## config.mk

```make
export PLATFORM = ihp-sg13g2
export DESIGN_NAME = reg_file
export DESIGN_NICKNAME = d
export VERILOG_FILES = /design/src/rtl/cpu_pkg.sv /design/src/rtl/reg_read_port.sv /design/src/rtl/reg_file.sv
export SDC_FILE = /design/constraint.sdc
export NUM_CORES = 1
export LEC_CHECK = 0
export ABC_CLOCK_PERIOD_IN_PS = 820
export BUFFER_PORTS_ARGS = -buffer_cell sg13g2_buf_2
export CELL_PAD_IN_SITES_DETAIL_PLACEMENT = 1
export CELL_PAD_IN_SITES_GLOBAL_PLACEMENT = 1
export CORE_MARGIN = 20
export CORE_UTILIZATION = 30
export CTS_CLUSTER_SIZE = 5
export DETAILED_ROUTE_END_ITERATION = 7
export PLACE_DENSITY_LB_ADDON = 0.1
export SETUP_SLACK_MARGIN = 0.15
export SYNTH_ARGS = -nofsm -noshare
export SYNTH_HDL_FRONTEND = slang
export SYNTH_SLANG_ARGS = --single-unit
export TNS_END_PERCENT = 10
```

## constraint.sdc

```tcl
create_clock -name CLK -period 0.82 [get_ports CLK]
set_input_delay 0.164 -clock CLK [delete_from_list [all_inputs] [get_ports CLK]]
set_output_delay 0.164 -clock CLK [all_outputs]
set_load 0.01 [all_outputs]
```

## src/rtl/cpu_pkg.sv

```systemverilog
// Shared CPU datapath constants and types used by the register file, the ALU and the control unit.
package cpu_pkg;

  localparam int DATA_W   = 8;
  localparam int ADDR_W   = 3;
  localparam int NUM_REGS = 2 ** ADDR_W;

  typedef logic [ADDR_W-1:0] reg_idx_t;
  typedef logic [DATA_W-1:0] reg_data_t;

endpackage

```

## src/rtl/reg_read_port.sv

```systemverilog
// One asynchronous read port of the register file.
// It is an address-indexed mux with an optional same-cycle write bypass.
module reg_read_port #(
  parameter int DATA_W = cpu_pkg::DATA_W,
  parameter int ADDR_W = cpu_pkg::ADDR_W,
  parameter int BYPASS = 0
) (
  input  logic [DATA_W-1:0] regs [2**ADDR_W],
  input  logic [ADDR_W-1:0] rd_addr,
  input  logic              wr_active,
  input  logic [ADDR_W-1:0] wr_addr,
  input  logic [DATA_W-1:0] wr_data,
  output logic [DATA_W-1:0] rd_data
);

  logic bypass_hit;

  // wr_active is already qualified by reset at the top level, so a pending reset
  // never forwards write data.
  always_comb begin
    bypass_hit = (BYPASS != 0) && wr_active && (rd_addr == wr_addr);
    rd_data    = bypass_hit ? wr_data : regs[rd_addr];
  end

endmodule

```

## src/rtl/reg_file.sv

```systemverilog
// 8 x 8-bit general-purpose register file feeding the ALU.
// It has two combinational read ports and one synchronous write port with a synchronous reset.
module reg_file #(
  parameter int DATA_W      = cpu_pkg::DATA_W,
  parameter int ADDR_W      = cpu_pkg::ADDR_W,
  parameter int READ_DELAY  = 2,
  parameter int WRITE_DELAY = 1,
  parameter int BYPASS      = 0
) (
  input  logic              CLK,
  input  logic              RESET,
  input  logic [DATA_W-1:0] IN,
  input  logic [ADDR_W-1:0] INADDRESS,
  input  logic              WRITE,
  input  logic [ADDR_W-1:0] OUT1ADDRESS,
  input  logic [ADDR_W-1:0] OUT2ADDRESS,
  output logic [DATA_W-1:0] OUT1,
  output logic [DATA_W-1:0] OUT2
);

  localparam int NUM_REGS = 2 ** ADDR_W;

  // Model timing only exists in simulation builds; synthesis sees zero-delay logic.
`ifdef SIMULATION
  `define RF_WDLY #(WRITE_DELAY)
  `define RF_RDLY #(READ_DELAY)
`else
  `define RF_WDLY
  `define RF_RDLY
`endif

  if (READ_DELAY < 0 || WRITE_DELAY < 0) begin : g_bad_delay
    $error("reg_file: READ_DELAY and WRITE_DELAY must be non-negative");
  end

  logic [DATA_W-1:0] regs [NUM_REGS];
  logic [DATA_W-1:0] rd1_data;
  logic [DATA_W-1:0] rd2_data;
  logic              wr_active;

  // The register array is the only state.
  // Reset takes priority and drops any write in the same cycle.
  always_ff @(posedge CLK) begin
    if (RESET) begin
      for (int i = 0; i < NUM_REGS; i++) begin
        regs[i] <= `RF_WDLY '0;
      end
    end else if (WRITE) begin
      regs[INADDRESS] <= `RF_WDLY IN;
    end
  end

  assign wr_active = WRITE & ~RESET;

  reg_read_port #(
    .DATA_W (DATA_W),
    .ADDR_W (ADDR_W),
    .BYPASS (BYPASS)
  ) u_port1 (
    .regs      (regs),
    .rd_addr   (OUT1ADDRESS),
    .wr_active (wr_active),
    .wr_addr   (INADDRESS),
    .wr_data   (IN),
    .rd_data   (rd1_data)
  );

  reg_read_port #(
    .DATA_W (DATA_W),
    .ADDR_W (ADDR_W),
    .BYPASS (BYPASS)
  ) u_port2 (
    .regs      (regs),
    .rd_addr   (OUT2ADDRESS),
    .wr_active (wr_active),
    .wr_addr   (INADDRESS),
    .wr_data   (IN),
    .rd_data   (rd2_data)
  );

  assign `RF_RDLY OUT1 = rd1_data;
  assign `RF_RDLY OUT2 = rd2_data;

`undef RF_WDLY
`undef RF_RDLY

endmodule
```

# After elaboration in Yosys (flattened, before gate mapping)
# Cells that the tools add are included.
[word_totals]
register_bits = 64
in_bits = 20
out_inout_bits = 16
[op_classes]
magnitude_cmp = 4
n_mux = 9
bitwise_logic = 3
reduce_logical = 1
[ops]
columns = ["cell", "n"]
rows = [
  ["64-bit bitwise mux", 1],
  ["8-bit binary-select mux with 3-bit select", 2],
  ["8-bit 2-to-1 mux", 5],
  ["8-bit demux with 3-bit select", 1],
  ["4-bit >= comparator (second input constant)", 3],
  ["3-bit NOT with 4-bit output", 3],
  ["4-bit by 1-bit less-than comparator with 1-bit output (second input constant)", 1],
  ["1-bit logical AND", 1],
]

# Depth between registers and ports, before layout
# Gate-level depths: netlist of run 1.
[depth]
ltp_word = 6
ltp_mapped = 6
depth_no_buf = 3

# Modules after synthesis
# A second synthesis of run 1 with hierarchy kept.
[hier_totals]
cells_unflattened = 286
area_unflattened_um2 = 7005.4
[modules_own_cells]
columns = ["module", "n_inst", "cells_per_inst", "area_per_inst_um2", "seq_area_each_um2"]
rows = [
  ["reg_file", 1, 228, 5241.8, 3135.3],
  ["reg_read_port", 2, 29, 881.8, 0.0],
]

# Worst setup path after synthesis of run 1
# OpenSTA, ideal clock, no wires.
[synth_path]
path_kind = "input port to output port"
from = "input port OUT1ADDRESS[2]"
to = "output port OUT1[1]"
t_arrival_ns = 0.697
t_required_ns = 0.656
setup_slack_ns = -0.041
path_stages = 4
n_path_buf = 2
path_cell_list = "buf_8 buf_8 mux4_1 mux2_1"
[synth_via]
elab_chain_len = 4
[synth_rtl]
columns = ["element", "line_no", "text"]
rows = [
  ["from (decl)", "reg_file.sv:15", "input logic [ADDR_W-1:0] OUT1ADDRESS,"],
  ["3-bit NOT with 4-bit output (not written as such)", "reg_read_port.sv:22", "rd_data = bypass_hit ? wr_data : regs[rd_addr];"],
  ["8-bit binary-select mux with 3-bit select", "reg_read_port.sv:22", ""],
  ["8-bit 2-to-1 mux (not written as such) (2 in a row)", "reg_read_port.sv:22", ""],
  ["to (decl)", "reg_file.sv:17", "output logic [DATA_W-1:0] OUT1,"],
]
# Every way passes these cells. The select of a mux whose other input is x is not followed.

# Worst setup path in the final report of run 1
[layout_path]
from = "register regs[33] (netlist bit)"
to = "output port OUT2[1]"
[layout_via]
elab_chain_len = 3
[layout_rtl]
columns = ["element", "line_no", "text"]
rows = [
  ["from (decl)", "reg_file.sv:36", "logic [DATA_W-1:0] regs [NUM_REGS];"],
  ["from (signal, indexed assignment)", "reg_file.sv:46", "regs[i] <= `RF_WDLY '0;"],
  ["from (signal, indexed assignment)", "reg_file.sv:49", "regs[INADDRESS] <= `RF_WDLY IN;"],
  ["8-bit binary-select mux with 3-bit select", "reg_read_port.sv:22", ""],
  ["8-bit 2-to-1 mux (not written as such) (2 in a row)", "reg_read_port.sv:22", ""],
  ["to (decl)", "reg_file.sv:18", "output logic [DATA_W-1:0] OUT2"],
]
# Every way passes these cells. The select of a mux whose other input is x is not followed.

==> flow_metrics.env, run 1 <==
export IMPL_root_buffer="buf_8"
export IMPL_clockBufferDepth=2
export IMPL_fill_cells=1674
export IMPL_cts_buffers=17
export IMPL_firstDrtPassIters=4
export IMPL_rsz0062_at_grt="true"
export IMPL_grt_max_degree=17
export IMPL_io_buffers=35
export IMPL_grt_pass1_wl_mm=27.8
export IMPL_clock_latency_ns=0.30
export IMPL_postRouteAntennaNets=0
export IMPL_syn_to_final_growth_pct=24.6
export IMPL_synth_seq_cells=64
export IMPL_synthTopCellsByArea="dfrbpq_1 (42%), mux4_1 (16%), a21oi_1 (7.8%)"
export IMPL_final_cell_mix="a21oi_1 (64), tiehi (64), nand3_1 (56), o21ai_1 (56), buf_2 (51)"
export IMPL_critPathMaxStageDelay_ns=0.21
export IMPL_netlist_area_leader_share_pct=42.0
export IMPL_path_max_fanout=3
export IMPL_power_density_mw_per_mm2=1000
export IMPL_drc=0
export IMPL_antenna_found_initial=0
export IMPL_place_area_mm2=0.00844
export IMPL_grt_pass1_vias=3543
export IMPL_yosys_cell_types_count=22
export IMPL_fmax_mhz=904
export IMPL_cts_sinks=64
export IMPL_reg_largest_list="regs (64)"
export IMPL_setup_slack_ns=-0.286
export IMPL_clkSlewWorstSetupHoldPaths_ns=0.03
export IMPL_drt_iter0_drc=126
export IMPL_gr_total_overflow=0
export IMPL_slew_headroom_pct=93.0
export IMPL_totalWireLength_mm=18.8
export IMPL_avgSynthCellArea_um2=20.0
export IMPL_worst_path_max_delay_cell="mux4_1"
export IMPL_ys_warn_count=1
export IMPL_core_mm2=0.0244
export IMPL_cp_arrival_ns=0.94
export IMPL_peakVddDrop_mv=9.87
export IMPL_layout_drive_gt1_share_pct=31.1
export IMPL_fin_skew_ns=0
export IMPL_initial_utilization_pct=30.6
export IMPL_critPathRequiredTime_ns=0.66
export IMPL_dp_hpwl_mm=14.4
export IMPL_die_x_um=198
export IMPL_netlist_instances=373
export IMPL_hold_class="in2reg"
export IMPL_synth_largest_area_cell="dfrbpq_1"
export IMPL_tritoncts="built"
export IMPL_grt_total_usage_pct=6.66
export IMPL_via_per_inst=6.41
export IMPL_p_leak_nw=967
export IMPL_synth_area_mm2=0.00746
export IMPL_cap_viol_max_count=0
export IMPL_nWellTaps=0
export IMPL_final_max_slew_viol_count=0
export IMPL_critPathCaptureType="primary output"
export IMPL_setup_viol=16
export IMPL_top_register="regs"
export IMPL_layout_nets=533
export IMPL_critPathLaunchType="register"
export IMPL_die_h_um=198
export IMPL_design_area_mm2=0.00930
export IMPL_drv_fanout=1
export IMPL_crit_chain="mux4_1 -> mux2_1 -> buf_2"
export IMPL_ios=36
export IMPL_gp_congestion=0.513
export IMPL_cts_htree_levels=4
export IMPL_post_place_ws_ns=-0.234
export IMPL_timing_final_crit_share_pct=135
export IMPL_die_area_mm2=0.0391
export IMPL_seq_area_frac_synth_pct=42.0
export IMPL_largest_register_ff_count=64
export IMPL_diodes=0
export IMPL_vias=3278
export IMPL_tightestPinTransition_ns=0.176
export IMPL_crit_type="reg2out"
export IMPL_num_rows=41
export IMPL_final_hold_violation_count=0
export IMPL_violations="max-fanout violations, negative setup slack"
export IMPL_fin_crit_ns=1.11
export IMPL_wl_per_cell_um=36.7
export IMPL_status="finished, violations left"
[power breakdown]
part | total, mW | switching (mW) | internal [mW]
registers | 4.36 | 0.0364 | 4.33
logic | 0.863 | 0.410 | 0.453
clock network | 4.09 | 1.18 | 2.92
total | 9.32 | 1.62 | 7.70
[kinds of logic (layout without fill, tap and decap cells)]
kind of cell | after synthesis | count (layout) | synth area share [%]
AOI/OAI and AO/OA | 120 | 120 | 14.6
and+or+nand+nor | 86 | 86 | 10.4
DFF | 64 | 64 | 42.0
buffers and inverters | 54 | 129 | 12.7
muxes | 48 | 48 | 20.2
other | 1 | 64 | 0.0972
[worst max-delay path, delay by kind of cell (launching register included)]
family                 cells  cell delay [ns]
DFF                        1             0.19
buffers and inverters      1             0.10
muxes                      2             0.36
[layout make-up]
class	count	area [µm²]	share of cell area, %
timing repair buffer	112	1500	16.1
sequential	64	3220	34.6
clock buffer	17	749	8.05
tie	64	464	4.99
multi-input combinational	254	3370	36.3
[synthesized netlist by cell type]
library cell	n
buf_2	6
nor2_2	1
nand4_1	1
and2_1	2
buf_8	19
buf_1	9
buf_4	17
a21oi_1	64
nor2b_2	2
nor2b_1	1
nand2_2	2
and4_2	1
o21ai_1	56
or2_1	1
nand2_1	16
nand3_1	56
buf_16	3
mux2_1	16
mux4_1	32
tiehi	1
nand2b_1	3
dfrbpq_1	64
[final timing paths]
check                                             to  cells past startpoint                  start  slack (ns)
worst max-delay path                         OUT2[1]                      3  regs[33]$_SDFFE_PP0P_       -0.29
worst min-delay path            regs[4]$_SDFFE_PP0P_                      2                  RESET        0.07
worst max register to register  regs[0]$_SDFFE_PP0P_                      3   regs[0]$_SDFFE_PP0P_        0.31
worst min register to register  regs[5]$_SDFFE_PP0P_                      2   regs[5]$_SDFFE_PP0P_        0.31
[layer usage]
metal / part of all wire [%] / up-vias / global-route usage [%] / wire, µm
Metal1: - / 1684 / - / -
Metal2: 54 / 1573 / 16.2 / 10000
Metal3: 46 / 21 / 11.0 / 8620
Metal4: 0.53 / 0 / 0 / 100
Metal5: 0 / - / 0 / 0
[metrics by stage]
stage	instances	util [%]	total power [mW]	hold WS, ns	setup TNS, ns
after floorplan	436	-	5.01	0.288	0
after global routing	511	38.1	9.56	0.0555	-4.93
final	511	38.1	9.32	0.0668	-3.93
after global placement	490	34.6	5.24	0.309	-9.09
after CTS	508	38.0	9.37	0.0449	-4.38
after detailed placement	490	34.6	5.25	0.316	-9.55
[what timing repair did]
action | 4_1_cts | 5_1_grt
hold buffers | 0 | 0
setup buffers | 1 | 3
resized for setup | 34 | 11
setup endpoints to repair | 16 | 44
Power figures use the tool's default switching activity.
==> run 2: changes to the inputs <==
--- a/config.mk
+++ b/config.mk
@@ -5,7 +5,7 @@
 export SDC_FILE = /design/constraint.sdc
 export NUM_CORES = 1
 export LEC_CHECK = 0
-export ABC_CLOCK_PERIOD_IN_PS = 820
+export ABC_CLOCK_PERIOD_IN_PS = 1100
 export BUFFER_PORTS_ARGS = -buffer_cell sg13g2_buf_2
 export CELL_PAD_IN_SITES_DETAIL_PLACEMENT = 1
 export CELL_PAD_IN_SITES_GLOBAL_PLACEMENT = 1
==> constraint.sdc (replaced) <==
create_clock -name CLK -period 1.1 [get_ports CLK]
set_input_delay 0.22 -clock CLK [delete_from_list [all_inputs] [get_ports CLK]]
set_output_delay 0.22 -clock CLK [all_outputs]
set_load 0.01 [all_outputs]
==> flow_metrics.env, run 2 (synthesis gave the netlist of run 1 again) <==
export IMPL_critPathCaptureType="primary output"
export IMPL_reg_largest_list="regs (64)"
export IMPL_root_buffer="buf_8"
export IMPL_gr_total_overflow=0
export IMPL_diodes=0
export IMPL_power_density_mw_per_mm2=776
export IMPL_reg2reg_depth=2
export IMPL_p_leak_nw=987
export IMPL_clkSlewWorstSetupHoldPaths_ns=0.03
export IMPL_firstDrtPassIters=5
export IMPL_ios=36
export IMPL_die_area_mm2=0.0391
export IMPL_peakVddDrop_mv=33.0
export IMPL_hold_class="in2reg"
export IMPL_min_delay_start="RESET"
export IMPL_final_cell_mix="a21oi_1 (64), tiehi (64), nand3_1 (56), o21ai_1 (56), buf_2 (50)"
export IMPL_top_register="regs"
export IMPL_path_max_fanout=3
export IMPL_crit_type="reg2out"
export IMPL_status="finished, violations left"
export IMPL_globalRoutemetal4Util_pct=0
export IMPL_seq_area_mm2=0.00321
export IMPL_layout_nets=518
export IMPL_final_hold_violation_count=0
export IMPL_grt_max_degree=17
export IMPL_die_h_um=198
export IMPL_totalWireLength_mm=19.0
export IMPL_cap_viol_max_count=0
export IMPL_rsz0062_at_grt="true"
export IMPL_io_buffers=35
export IMPL_violations="max-fanout violations, negative setup slack"
export IMPL_critPathLaunchType="register"
export IMPL_drt_iter0_drc=191
export IMPL_tritoncts="built"
export IMPL_drv_fanout=1
export IMPL_largest_register_ff_count=64
export IMPL_design_area_mm2=0.00888
export IMPL_final_max_slew_viol_count=0
export IMPL_cp_arrival_ns=0.91
export IMPL_wl_per_cell_um=38.3
export IMPL_grt_pass1_wl_mm=28.1
export IMPL_antenna_found_initial=0
export IMPL_nWellTaps=0
export IMPL_gp_congestion=0.516
export IMPL_initial_utilization_pct=30.6
export IMPL_cts_sinks=64
export IMPL_post_cts_repair_setup_buffers=0
export IMPL_tightestPinTransition_ns=0.182
export IMPL_dp_hpwl_mm=13.9
export IMPL_syn_to_final_growth_pct=18.9
export IMPL_fmax_mhz=882
export IMPL_setup_viol=16
export IMPL_die_x_um=198
export IMPL_postRouteAntennaNets=0
export IMPL_core_mm2=0.0244
export IMPL_via_per_inst=6.58
export IMPL_r2r_setup_slack_ns=0.61
export IMPL_slew_headroom_pct=92.7
export IMPL_grt_pass1_vias=3536
export IMPL_timing_final_crit_share_pct=103
export IMPL_min_to="regs[11]$_SDFFE_PP0P_"
export IMPL_setup_slack_ns=-0.0334
export IMPL_fill_cells=1681
export IMPL_clockBufferDepth=2
export IMPL_fin_total_pwr_mw=6.89
export IMPL_num_rows=41
export IMPL_reg2reg_to="regs[40]$_SDFFE_PP0P_"
export IMPL_busiest_layer="Metal2"
export IMPL_fin_crit_ns=1.13
export IMPL_metal2_usage_pct=15.9
export IMPL_multi_input_area_mm2=0.00337
export IMPL_grtUsagemetal3_pct=11.4
export IMPL_critPathRequiredTime_ns=0.88
export IMPL_cts_htree_levels=4
export IMPL_vias=3265
export IMPL_regToRegStartpoint="regs[40]$_SDFFE_PP0P_"
export IMPL_whs_path_depth=2
export IMPL_cts_buffers=17
export IMPL_layout_drive_gt1_share_pct=27.2
export IMPL_fin_skew_ns=0
export IMPL_place_area_mm2=0.00805
export IMPL_grt_total_usage_pct=6.71
export IMPL_clock_latency_ns=0.30
export IMPL_drc=0
-- run 2: per-layer routing --
metal | part of all wire, % | wire [µm] | vias up
Metal5 | 0 | 0 | -
Metal4 | 2.0 | 377 | 0
Metal3 | 47 | 8920 | 47
Metal2 | 51 | 9670 | 1573
Metal1 | - | - | 1645
-- run 2: critical path, stage by stage (launching register included) --
cell and delay, ns:
dfrbpq_2 0.19, mux4_1 0.21, mux2_1 0.13, buf_2 0.09
-- run 2: how the worst max path moves through the flow --
stage                   end  slack, ns  depth (start not counted)                   from
global route        OUT1[0]       -0.1                          3  regs[16]$_SDFFE_PP0P_
CTS                 OUT1[0]      -0.06                          3  regs[16]$_SDFFE_PP0P_
global placement    OUT1[1]      -0.03                          5         OUT1ADDRESS[2]
floorplan           OUT2[1]       0.15                          4         OUT2ADDRESS[2]
finish              OUT1[6]      -0.03                          3   regs[6]$_SDFFE_PP0P_
detailed placement  OUT1[2]      -0.03                          5         OUT1ADDRESS[2]
-- run 2: power breakdown --
part | switching (mW) | internal [mW]
clock network | 0.882 | 2.17
registers | 0.0255 | 3.23
logic | 0.302 | 0.283
-- run 2: final cells by class --
class                   instances  share of cell area (%)
repair buffers                 97                    12.2
tie cells                      64                    5.23
clock buffers                  17                    8.44
multi-input cells             254                    38.0
flip-flops and latches         64                    36.2
-- run 2: metrics by stage --
stage / utilization, % / setup TNS, ns / instances / hold WS (ns) / setup WS, ns
after floorplan: - / 0 / 436 / 0.288 / 0.149
after global placement: 33.0 / -0.319 / 479 / 0.302 / -0.0325
after detailed placement: 33.0 / -0.305 / 479 / 0.306 / -0.0319
after CTS: 36.3 / -0.723 / 496 / 0.132 / -0.0611
after global routing: 36.4 / -1.26 / 496 / 0.143 / -0.0988
final: 36.4 / -0.328 / 496 / 0.142 / -0.0334
-- run 2: repair_timing --
action,CTS,global route
resized for setup,33,9
cloned,0,0
setup endpoints to repair,16,16
hold buffers,0,0
